### src/rtl/noc_output_port.sv
// Output stage of a router port: round-robin arbitration over the input
// FIFOs, one registered packet per cycle onto the link, credit-based flow
// control toward the downstream router's input FIFO.

package noc_params;
    parameter int PKT_WIDTH = 32;
    typedef logic [PKT_WIDTH-1:0] packet_t;
endpackage

module noc_output_port
    import noc_params::*;
#(
    parameter int NUM_INPUTS = 5,
    parameter int CREDITS    = 16,
    parameter int CRED_WIDTH = $clog2(CREDITS + 1),
    parameter int IDX_WIDTH  = $clog2(NUM_INPUTS)
) (
    input  logic                  clk,
    input  logic                  rst,
    input  logic [NUM_INPUTS-1:0] in_empty,
    input  packet_t               in_data [NUM_INPUTS],
    output logic [NUM_INPUTS-1:0] in_rd_en,
    output logic                  out_valid,
    output packet_t               out_data,
    input  logic                  credit_in,
    output logic [CRED_WIDTH-1:0] credit_count,
    output logic [IDX_WIDTH-1:0]  grant_idx,
    output logic                  credit_err
);

    localparam logic [CRED_WIDTH-1:0] CREDITS_MAX = CRED_WIDTH'(CREDITS);
    localparam logic [IDX_WIDTH:0]    NUM_WIDE    = (IDX_WIDTH + 1)'(NUM_INPUTS);
    localparam logic [IDX_WIDTH-1:0]  LAST_IDX    = IDX_WIDTH'(NUM_INPUTS - 1);

    // State registers and their next-state values
    logic                  out_valid_q, out_valid_d;
    packet_t               out_data_q,  out_data_d;
    logic [CRED_WIDTH-1:0] credit_q,    credit_d;
    logic [IDX_WIDTH-1:0]  grant_idx_q, grant_idx_d;
    logic [IDX_WIDTH-1:0]  rr_ptr_q,    rr_ptr_d;
    logic                  credit_err_q, credit_err_d;

    // Arbitration signals
    logic [NUM_INPUTS-1:0] req;
    logic                  send;
    logic [IDX_WIDTH-1:0]  grant;
    logic                  grant_found;
    logic [IDX_WIDTH:0]    probe;

    assign req  = ~in_empty;
    // A pop needs a requester, a free downstream slot, and no reset in progress.
    assign send = !rst && (credit_q != '0) && (|req);

    // Round-robin search: first requester at or after rr_ptr, wrapping around.
    always_comb begin
        grant       = '0;
        grant_found = 1'b0;
        probe       = '0;
        for (int k = 0; k < NUM_INPUTS; k++) begin
            probe = {1'b0, rr_ptr_q} + (IDX_WIDTH + 1)'(k);
            if (probe >= NUM_WIDE) begin
                probe = probe - NUM_WIDE;
            end
            if (!grant_found && req[probe[IDX_WIDTH-1:0]]) begin
                grant       = probe[IDX_WIDTH-1:0];
                grant_found = 1'b1;
            end
        end
    end

    // One-hot pop strobe; only ever raised on a requesting (non-empty) input.
    generate
        for (genvar gi = 0; gi < NUM_INPUTS; gi++) begin : g_rd_en
            assign in_rd_en[gi] = send && (grant == IDX_WIDTH'(gi));
        end
    endgenerate

    // Link register and arbitration pointer next state.
    always_comb begin
        out_valid_d = send;
        out_data_d  = out_data_q;
        grant_idx_d = grant_idx_q;
        rr_ptr_d    = rr_ptr_q;
        if (send) begin
            out_data_d  = in_data[grant];
            grant_idx_d = grant;
            rr_ptr_d    = (grant == LAST_IDX) ? '0 : grant + IDX_WIDTH'(1);
        end
    end

    // Credit counter: -1 per send, +1 per returned credit, saturating at
    // CREDITS with a sticky error flag when the neighbour over-returns.
    always_comb begin
        credit_d     = credit_q;
        credit_err_d = credit_err_q;
        if (send && !credit_in) begin
            credit_d = credit_q - CRED_WIDTH'(1);
        end else if (!send && credit_in) begin
            if (credit_q == CREDITS_MAX) begin
                credit_err_d = 1'b1;
            end else begin
                credit_d = credit_q + CRED_WIDTH'(1);
            end
        end
    end

    // State update with synchronous reset; reset drops any in-flight packet.
    always_ff @(posedge clk) begin
        if (rst) begin
            out_valid_q  <= 1'b0;
            out_data_q   <= '0;
            credit_q     <= CREDITS_MAX;
            grant_idx_q  <= '0;
            rr_ptr_q     <= '0;
            credit_err_q <= 1'b0;
        end else begin
            out_valid_q  <= out_valid_d;
            out_data_q   <= out_data_d;
            credit_q     <= credit_d;
            grant_idx_q  <= grant_idx_d;
            rr_ptr_q     <= rr_ptr_d;
            credit_err_q <= credit_err_d;
        end
    end

    assign out_valid    = out_valid_q;
    assign out_data     = out_data_q;
    assign credit_count = credit_q;
    assign grant_idx    = grant_idx_q;
    assign credit_err   = credit_err_q;

endmodule

### config.mk
export PLATFORM = ihp-sg13g2
export DESIGN_NAME = noc_output_port
export DESIGN_NICKNAME = d
export VERILOG_FILES = /design/src/rtl/noc_output_port.sv
export SDC_FILE = /design/constraint.sdc
export NUM_CORES = 1
export LEC_CHECK = 0
export ABC_AREA = 1
export ABC_CLOCK_PERIOD_IN_PS = 4550
export BUFFER_PORTS_ARGS = -buffer_cell sg13g2_buf_2
export CORE_MARGIN = 17
export CORE_UTILIZATION = 50
export CTS_CLUSTER_DIAMETER = 200
export DETAILED_ROUTE_END_ITERATION = 12
export GPL_ROUTABILITY_DRIVEN = 1
export GPL_TIMING_DRIVEN = 0
export PLACE_DENSITY = 0.79
export SETUP_SLACK_MARGIN = 0.05
export SLEW_MARGIN = 20
export SYNTH_ARGS = -nofsm -noshare
export SYNTH_HDL_FRONTEND = slang
export SYNTH_SLANG_ARGS = --single-unit
### constraint.sdc
create_clock -name clk -period 4.55 [get_ports clk]
set_clock_uncertainty 0.1 [all_clocks]
set_input_delay 0.91 -clock clk [delete_from_list [all_inputs] [get_ports clk]]
set_output_delay 0.91 -clock clk [all_outputs]
set_load 0.02 [all_outputs]
# Word level (Yosys, flattened, before mapping)
# Cells that the tools add are included.
# totals
out_inout_bits	47
input_bits	168
wordCells	95
regBits	45
# classes
muxes	31
add_sub_neg	12
reduce_logical	26
eq_ne	6
order_cmp	11
n_bitwise	3
# ops
operator	n
$bmux 32 s3	1
$mux 32	2
$mux 3	11
$lt 3x4->1 const B	5
$ge 4x3->1 const B	4
$bmux 1 s3	5
$mux 5	3
$sub 3x3->3 const B	5
$logic_and 1x1->1	13
$mux 1	9
$add 3x2->4 const B	2
$logic_not 1->1	7
$eq 3x2->1 const B	2
$add 5x1->5 const B	1
$eq 5x5->1 const B	1
$not 5->5	1
$reduce_bool 5->1	1
$reduce_or 5->1	1
$sub 5x1->5 const B	1
$add 3x1->4 const B	1
$add 3x3->4 const B	1
$ge 4x4->1 const B	1
$not 3->4	1
$add 3x1->3 const B	1
other kinds (9)	9

# Logic depth before layout (Yosys ltp)
# Gate-level depths: netlist of run 1.
# depth
depth_word	21
ltp_mapped	24
depth_no_buf	20

# Worst setup path before layout of run 1
# OpenSTA, ideal clock, no wires.
# synth_path
path_kind	in2out
from	input in_empty[3]
to	output in_rd_en[0]
path_stages	14
path_slack_ns	1.494
arrival_time_ns	2.046
required_time_ns	3.540
cell_sequence	a21oi_1 > nand2_1 > nand3_1 > nand2_2 > nand2_1 > a21oi_1 > nor2_1 > nand3_1 > buf_8 > nor2_2 > buf_16 > buf_16 > inv_1 > nor2_1
# synth_via
elab_chain_cells	18
word_cells_on_any_way	32
classes_between	19 x mux; 1 x bitwise; 12 x reduce/logical
# synth_rtl
element	line_no	text
start, declared	20	input logic [NUM_INPUTS-1:0] in_empty,
$not 5->5 (*)	50	assign req = ~in_empty;
$bmux 1 s3	64	if (!grant_found && req[probe[IDX_WIDTH-1:0]]) begin
$mux 1 (implied by the code)	64	
$mux 1	64	
$logic_not 1->1	64	
$logic_and 1x1->1	64	
$mux 1	64	
$logic_not 1->1	64	
(+2 left out)	--	
$logic_not 1->1	64	
$logic_and 1x1->1	64	
$mux 1	64	
$logic_not 1->1	64	
$logic_and 1x1->1	64	
$mux 3	64	
$logic_not 3->1	74	assign in_rd_en[gi] = send && (grant == IDX_WIDTH'(gi));
$logic_and 1x1->1 (*)	74	
end, declared	22	output logic [NUM_INPUTS-1:0] in_rd_en,
# Every way passes the cells marked *; elsewhere a longest branch is shown, timed or not. The select of a mux whose other input is x is not followed.

# Worst setup path after layout of run 1
# Ends and elaborated chain as after synthesis.

==> flow_metrics.py, run 1 <==
metrics = {
    "min_path": {
        "min_to": "credit_err",
        "hold_path.class": "reg -> reg",
        "hold_depth": 2,
        "hp-start": "credit_err",
    },
    "final_layout": {
        "nNetsFinal": 1295,
        "final_cell_mix": "228 x buf_2, 191 x nand2_1, 162 x nand3_1",
        "final_common_cell": "buf_2",
        "regArea_sq_um": 2200,
        "multiInputGateArea_sq_um": 6040,
        "final_area_sq_um": 12200,
        "area_delta_synth_final_pct": 29.3,
        "fillerInstances": 1085,
        "num_antenna_cells": 0,
        "drive_gt1_share_pct": 39.1,
    },
    "route": {
        "wl_mm": 26.7,
        "drtIter0Drc": 324,
        "vias": 5893,
        "wire_per_inst_um": 23.6,
        "routed_via_density": 5.22,
        "first_pass_iters": 5,
        "ant_nets": 0,
        "drc": 0,
    },
    "synthesis": {
        "yosys_warnings": 1,
        "ys_types": 30,
        "synthesis.area_sq_um": 9430,
        "synthCells": 809,
        "yosys.area.top_type_share_pct": 23.4,
        "synth_top_cell_by_area": "dfrbpq_1",
        "ys_ff_latch": 45,
        "syn_avg_cell_area_sq_um": 11.7,
        "ys_seq_area_share_pct": 23.4,
        "synthTopCellsByArea": "dfrbpq_1 23%, nand3_1 16%, nand2_1 15%",
    },
    "sta": {
        "hold_ws_ns": 0.208,
        "worstMarginPinSlew_ns": 0.434,
        "finalCritPeriodShare_pct": 88.4,
        "rsz0062_at_grt": "false",
        "fin_crit_ns": 4.02,
        "drv_fanout": 0,
        "max_freq_mhz": 249,
        "finalSetupViolCount": 0,
        "slew_headroom_pct": 82.7,
        "slew_violations": 0,
        "finalSetupTns_ns": 0,
        "finalHoldViolCount": 0,
    },
    "place": {
        "placed_cell_area_sq_um": 12000,
        "dpl.hpwl_mm": 22.9,
        "place_congestion": 0.588,
        "port_buffers": 213,
    },
    "critical_path": {
        "crit_path_top_delay_cell": "buf_1",
        "crit_chain": "buf_2 > a21oi_1 > nand2_1 > nand3_1 > nand2_2 > nand2_1 > a21oi_1 > nor2_1 > nand3_1 > buf_8 > nor2_2 > buf_16 > buf_1 > buf_16 > buf_1 > inv_1 > nor2_1 > buf_2",
        "critPathKind": "in -> out",
        "reg2regPathDepth": 23,
        "critPathCaptureType": "output pin",
        "slowest_delay_ns": 0.35,
        "critPathLaunchType": "primary input",
        "r2r_start": "rr_ptr_q[0]",
        "crit_arrival_ns": 3.01,
        "rrSetupSlack_ns": 1.61,
        "timing.rr.end": "out_data[28]",
        "worstPathRequired_ns": 3.54,
        "crit_fanout": 8,
    },
    "clock_tree": {
        "hold_buffers": 0,
        "insertion_delay_ns": 0.23,
        "cts_resized": 0,
        "clk_pin_slew_worst_paths_ns": 0.05,
        "clk_path_buf_depth": 2,
        "root_buffer": "buf_4",
        "cts_sinks": 45,
        "cts_tree": "done",
        "cts_setup_buffers": 0,
        "h-tree-depth": 3,
        "cts_buffers": 9,
    },
    "floorplan": {
        "n_tap_cell": 0,
        "die_y_um": 171,
        "num_rows": 35,
        "dieArea_sq_um": 29400,
        "initial_core_util_pct": 52.1,
        "die_w_um": 171,
        "boundaryPins": 215,
        "coreArea_sq_um": 18100,
    },
    "outcome": {
        "outcome": "finished clean",
    },
    "grt": {
        "antenna_found_initial": 0,
        "grt_max_degree": 11,
        "grt_pass1_wl_mm": 40.0,
        "overflow": 0,
        "gr-usage-all-layers_pct": 12.1,
        "grt_pass1_vias": 5981,
    },
    "flow_run": {
        "maxCapViolations": 0,
    },
}
## layout make-up
cell class | count | area share [%]
timing repair buffer | 263 | 18.8
multi-input combinational | 651 | 49.5
sequential | 45 | 18.1
buffer | 56 | 7.02
clock inverter | 3 | 0.134
clock buffer | 9 | 1.07
tie | 45 | 2.68
inverter | 56 | 2.66
## critical path, delay by kind of cell
kind	cells	cell delay [ns]
buffers and inverters	8	1.21
AOI/OAI and AO/OA	2	0.15
and+or+nand+nor	8	0.76
## through the flow
stage,instances,setup WS [ns],utilization [%]
2_1_floorplan,853,1.49,-
3_3_place_gp,1066,1.18,64.6
3_5_place_dp,1115,0.535,66.5
4_1_cts,1127,0.530,67.3
5_1_grt,1128,0.330,67.4
6_report,1128,0.527,67.4
## cells in the mapped netlist
cell type,n
inv_2,4
xor2_1,1
nor2b_1,35
nor2_1,38
nand4_1,1
nand3b_1,3
nor4_1,1
xnor2_1,5
nor2_2,22
a22oi_1,1
nor3_1,4
buf_8,12
inv_1,51
and3_1,1
nand3_1,162
inv_8,1
nor2b_2,94
buf_2,15
tiehi,1
buf_4,5
o21ai_1,9
a21oi_2,2
and2_1,2
buf_1,19
nand2_1,191
a21oi_1,17
nand2b_1,3
dfrbpq_1,45
buf_16,5
nand2_2,59
## kinds of logic (layout without fill, tap and decap cells)
family,after synthesis,after routing,synth area share [%]
buffers and inverters,112,387,12.5
other,1,45,0.0769
AND/OR/NAND/NOR,616,616,60.2
XOR/XNOR,6,6,0.923
AO/OA/AOI/OAI,29,29,2.92
flip-flops,45,45,23.4
## per-layer routing
layer | track usage [%] | routed length [um] | part of all wire (%) | up-vias
Metal1 | - | - | - | 3168
Metal2 | 29.2 | 13400 | 50 | 2572
Metal3 | 19.9 | 12000 | 45 | 153
Metal4 | 0.293 | 1230 | 4.6 | 0
Metal5 | 0 | 0 | 0 | -
## flip-flops by register name, summed over array words and instances (netlist names)
name / count
out_valid: 1
credit_err: 1
rr_ptr_q: 3
out_data: 32
grant_idx: 3
credit_count: 5
## worst max-delay path by stage
stage           startpoint          end  slack (ns)
3_5_place_dp   in_empty[3]  in_rd_en[0]        0.53
2_1_floorplan  in_empty[3]  in_rd_en[0]        1.49
5_1_grt        in_empty[3]  in_rd_en[0]        0.33
6_report       in_empty[3]  in_rd_en[0]        0.53
3_3_place_gp   in_empty[3]  in_rd_en[0]        1.18
4_1_cts        in_empty[3]  in_rd_en[0]        0.53
Power of run 1 is not shown: default switching activity piles up to over one toggle a cycle in this logic, so the estimate is an artifact.
==> inputs of run 2 (changes only) <==
--- a/config.mk
+++ b/config.mk
@@ -11,10 +11,12 @@
 export CORE_MARGIN = 17
 export CORE_UTILIZATION = 50
 export CTS_CLUSTER_DIAMETER = 200
+export CTS_CLUSTER_SIZE = 5
 export DETAILED_ROUTE_END_ITERATION = 12
 export GPL_ROUTABILITY_DRIVEN = 1
 export GPL_TIMING_DRIVEN = 0
 export PLACE_DENSITY = 0.79
+export RECOVER_POWER = 25
 export SETUP_SLACK_MARGIN = 0.05
 export SLEW_MARGIN = 20
 export SYNTH_ARGS = -nofsm -noshare
==> flow_metrics.py, run 2 (synthesis results as in run 1) <==
metrics = {
    "floorplan": {
        "initial_core_util_pct": 52.1,
        "coreArea_sq_um": 18100,
        "n_tap_cell": 0,
        "dieArea_sq_um": 29400,
        "num_rows": 35,
        "die_w_um": 171,
        "die_y_um": 171,
        "boundaryPins": 215,
    },
    "sta": {
        "worstMarginPinSlew_ns": 0.436,
        "finalSetupTns_ns": 0,
        "max_freq_mhz": 249,
        "finalHoldViolCount": 0,
        "drv_fanout": 0,
        "rsz0062_at_grt": "false",
        "finalCritPeriodShare_pct": 88.3,
        "slew_violations": 0,
        "slew_headroom_pct": 82.6,
        "finalSetupViolCount": 0,
        "fin_crit_ns": 4.02,
        "layout_setup_ws_ns": 0.530,
    },
    "place": {
        "place_congestion": 0.588,
        "dpl.hpwl_mm": 22.9,
        "dp_slack_ns": 0.535,
        "port_buffers": 213,
    },
    "clock_tree": {
        "cts_tree": "done",
        "clk_path_buf_depth": 2,
        "cts_setup_buffers": 0,
        "cts_sinks": 45,
        "insertion_delay_ns": 0.23,
        "cts_buffers": 9,
        "hold_buffers": 0,
        "cts_resized": 0,
        "h-tree-depth": 3,
        "clk_pin_slew_worst_paths_ns": 0.05,
        "root_buffer": "buf_4",
    },
    "route": {
        "drc": 0,
        "drtIter0Drc": 357,
        "wire_per_inst_um": 23.7,
        "metal4_length_mm": 1.02,
        "ant_nets": 0,
        "first_pass_iters": 5,
        "routed_via_density": 5.22,
        "vias": 5887,
        "wl_mm": 26.7,
        "metal2_length_mm": 13.7,
        "dr_wl_metal3_mm": 12.0,
    },
    "critical_path": {
        "critPathKind": "in -> out",
        "worstPathRequired_ns": 3.54,
        "crit_arrival_ns": 3.01,
        "rrSetupSlack_ns": 1.60,
        "r2r_start": "rr_ptr_q[0]",
        "reg2regPathDepth": 23,
        "crit_fanout": 8,
        "crit_start": "in_empty[3]",
        "timing.rr.end": "out_data[28]",
        "critPathLaunchType": "primary input",
        "critPathCaptureType": "output pin",
    },
    "min_path": {
        "hold_depth": 2,
        "hold_path.class": "reg -> reg",
        "min_to": "credit_err",
        "hp-start": "credit_err",
    },
    "final_layout": {
        "nNetsFinal": 1295,
        "final_cell_mix": "205 x buf_2, 191 x nand2_1, 162 x nand3_1",
        "area_delta_synth_final_pct": 28.8,
        "fillerInstances": 1096,
        "num_antenna_cells": 0,
        "final_common_cell": "buf_2",
        "largest_register_ffs": 32,
        "drive_gt1_share_pct": 37.1,
    },
    "flow_run": {
        "maxCapViolations": 0,
    },
    "grt": {
        "antenna_found_initial": 0,
        "overflow": 0,
        "gr-usage-all-layers_pct": 12.1,
        "grt_pass1_wl_mm": 40.0,
        "grt_pass1_vias": 5981,
        "grt_max_degree": 11,
    },
    "outcome": {
        "outcome": "finished clean",
    },
}
## run 2: cell count changes in the layout (fill, tap and decap cells not counted)
cell,change
buf_2,-23
buf_1,+23
## run 2: worst max-delay path by stage
stage,to,slack [ns],cells after the start
after detailed placement,in_rd_en[0],0.53,18
after CTS,in_rd_en[0],0.53,18
after global placement,in_rd_en[0],1.18,13
after global routing,in_rd_en[0],0.33,18
final,in_rd_en[0],0.53,18
after floorplan,in_rd_en[0],1.49,14
## run 2: critical path, stage by stage
cell,delay [ns]
buf_2,0.08
a21oi_1,0.07
nand2_1,0.10
nand3_1,0.08
nand2_2,0.09
nand2_1,0.06
a21oi_1,0.07
nor2_1,0.12
nand3_1,0.13
buf_8,0.12
nor2_2,0.11
buf_16,0.10
buf_1,0.35
buf_16,0.17
buf_1,0.18
inv_1,0.09
nor2_1,0.07
buf_2,0.12
## run 2: cell type report
cell class	instances	area (sq um)	area share (%)
Clock inverter	3	16.3	0.134
Timing Repair Buffer	263	2250	18.5
Inverter	56	325	2.67
Clock buffer	9	131	1.07
Sequential cell	45	2200	18.1
Multi-Input combinational cell	651	6040	49.7
Buffer	56	856	7.05
Tie cell	45	327	2.69
## run 2: stage by stage
step | hold WS [ns] | utilization [%] | instances | instance area, sq um
finish | 0.208 | 67.2 | 1128 | 12200
global placement | 0.187 | 64.6 | 1066 | 11700
floorplan | 0.232 | - | 853 | 9750
detailed placement | 0.194 | 66.5 | 1115 | 12000
global route | 0.232 | 67.2 | 1128 | 12200
CTS | 0.209 | 67.3 | 1127 | 12200
## run 2: routing by layer
metal	share of wire [%]	global-route usage [%]	vias up
Metal2	51	29.2	2563
Metal1	-	-	3171
Metal5	0.052	0	-
Metal3	45	19.9	149
Metal4	3.8	0.293	4
Power of run 2 is left out for the same reason.
==> inputs of run 3 (changes only) <==
--- a/config.mk
+++ b/config.mk
@@ -16,7 +16,7 @@
 export GPL_ROUTABILITY_DRIVEN = 1
 export GPL_TIMING_DRIVEN = 0
 export PLACE_DENSITY = 0.79
-export RECOVER_POWER = 25
+export RECOVER_POWER = 50
 export SETUP_SLACK_MARGIN = 0.05
 export SLEW_MARGIN = 20
 export SYNTH_ARGS = -nofsm -noshare
==> flow_metrics.py, run 3 (synthesis results as in run 1) <==
metrics = {
    "outcome": {
        "outcome": "finished clean",
    },
    "critical_path": {
        "r2r_start": "rr_ptr_q[0]",
        "rrSetupSlack_ns": 1.59,
        "slowest_delay_ns": 0.35,
        "critPathLaunchType": "primary input",
        "critPathCaptureType": "output pin",
        "crit_buf_inv": 8,
        "timing.rr.end": "out_data[28]",
        "critPathTopFamily": "buffers and inverters",
        "worstPathRequired_ns": 3.54,
        "crit_fanout": 8,
        "crit_path_top_delay_cell": "buf_1",
        "reg2regPathDepth": 23,
        "critPathKind": "in -> out",
        "crit_arrival_ns": 3.01,
        "crit_chain": "buf_2 > a21oi_1 > nand2_1 > nand3_1 > nand2_2 > nand2_1 > a21oi_1 > nor2_1 > nand3_1 > buf_8 > nor2_2 > buf_16 > buf_1 > buf_16 > buf_1 > inv_1 > nor2_1 > buf_2",
    },
    "final_layout": {
        "multiInputGateArea_sq_um": 6040,
        "largest_register_ffs": 32,
        "drive_gt1_share_pct": 35.2,
        "num_antenna_cells": 0,
        "nNetsFinal": 1295,
        "fillerInstances": 1107,
        "final_common_cell": "nand2_1",
        "area_delta_synth_final_pct": 28.4,
        "regArea_sq_um": 2200,
        "final_cell_mix": "191 x nand2_1, 185 x buf_2, 162 x nand3_1",
    },
    "flow_run": {
        "maxCapViolations": 0,
    },
    "min_path": {
        "hp-start": "credit_err",
        "hold_depth": 2,
        "min_to": "credit_err",
        "hold_path.class": "reg -> reg",
    },
    "route": {
        "wl_mm": 26.7,
        "wire_per_inst_um": 23.7,
        "routed_via_density": 5.19,
        "ant_nets": 0,
        "drc": 0,
        "first_pass_iters": 5,
        "dr_wl_metal3_mm": 12.0,
        "metal2_length_mm": 13.7,
        "vias": 5852,
        "drtIter0Drc": 353,
        "metal4_length_um": 912,
    },
    "grt": {
        "antenna_found_initial": 0,
        "grt_pass1_vias": 5981,
        "overflow": 0,
        "gr-usage-all-layers_pct": 12.1,
        "grt_pass1_wl_mm": 40.0,
        "grt_max_degree": 11,
    },
    "floorplan": {
        "boundaryPins": 215,
        "dieArea_sq_um": 29400,
        "num_rows": 35,
        "die_w_um": 171,
        "initial_core_util_pct": 52.1,
        "n_tap_cell": 0,
        "die_y_um": 171,
        "coreArea_sq_um": 18100,
    },
    "sta": {
        "finalHoldViolCount": 0,
        "slew_headroom_pct": 82.6,
        "rsz0062_at_grt": "false",
        "fin_crit_ns": 4.02,
        "max_freq_mhz": 249,
        "worstMarginPinSlew_ns": 0.435,
        "finalSetupViolCount": 0,
        "drv_fanout": 0,
        "slew_violations": 0,
        "finalCritPeriodShare_pct": 88.3,
        "finalSetupTns_ns": 0,
    },
    "clock_tree": {
        "clk_pin_slew_worst_paths_ns": 0.05,
        "cts_sinks": 45,
        "insertion_delay_ns": 0.23,
        "cts_setup_buffers": 0,
        "cts_resized": 0,
        "hold_buffers": 0,
        "cts_tree": "done",
        "root_buffer": "buf_4",
        "cts_buffers": 9,
        "h-tree-depth": 3,
        "clk_path_buf_depth": 2,
    },
    "place": {
        "port_buffers": 213,
        "place_congestion": 0.588,
        "dpl.hpwl_mm": 22.9,
    },
}
## run 3: cell count changes in the layout (fill, tap and decap cells not counted)
cell / delta
inv_2: -1
buf_1: +20
buf_2: -20
inv_1: +1
## run 3: routing by layer
metal   part of all wire [%]  up-vias  track usage, %
Metal5                 0.030        -               0
Metal4                   3.4        2           0.293
Metal3                    45      124            19.9
Metal2                    51     2557            29.2
Metal1                     -     3169               -
## run 3: how the worst max path moves through the flow
stage | start | to | slack [ns] | cells after the start
after floorplan | in_empty[3] | in_rd_en[0] | 1.49 | 14
after global placement | in_empty[3] | in_rd_en[0] | 1.18 | 13
after detailed placement | in_empty[3] | in_rd_en[0] | 0.53 | 18
after CTS | in_empty[3] | in_rd_en[0] | 0.53 | 18
after global routing | in_empty[3] | in_rd_en[0] | 0.33 | 18
final | in_empty[3] | in_rd_en[0] | 0.53 | 18
## run 3: metrics by stage
stage / worst slack (ns) / area [sq um] / util, % / hold WS (ns) / instances
floorplan: 1.49 / 9750 / - / 0.232 / 853
global placement: 1.18 / 11700 / 64.6 / 0.187 / 1066
detailed placement: 0.535 / 12000 / 66.5 / 0.194 / 1115
CTS: 0.530 / 12200 / 67.3 / 0.209 / 1127
global route: 0.330 / 12100 / 66.9 / 0.232 / 1128
finish: 0.532 / 12100 / 66.9 / 0.208 / 1128
## run 3: layout make-up
cell class	instances	area share [%]
timing repair buffer	263	18.3
sequential	45	18.2
tie	45	2.70
buffer	56	7.05
clock inverter	3	0.135
inverter	56	2.67
multi-input combinational	651	49.9
clock buffer	9	1.08
## run 3: worst register-to-register path, delay by kind of cell, from the launching register on
family / cells / stage delay [ns]
buffers and inverters: 6 / 1.07
and+or+nand+nor: 17 / 1.43
DFF: 1 / 0.26
Power of run 3 is left out for the same reason.
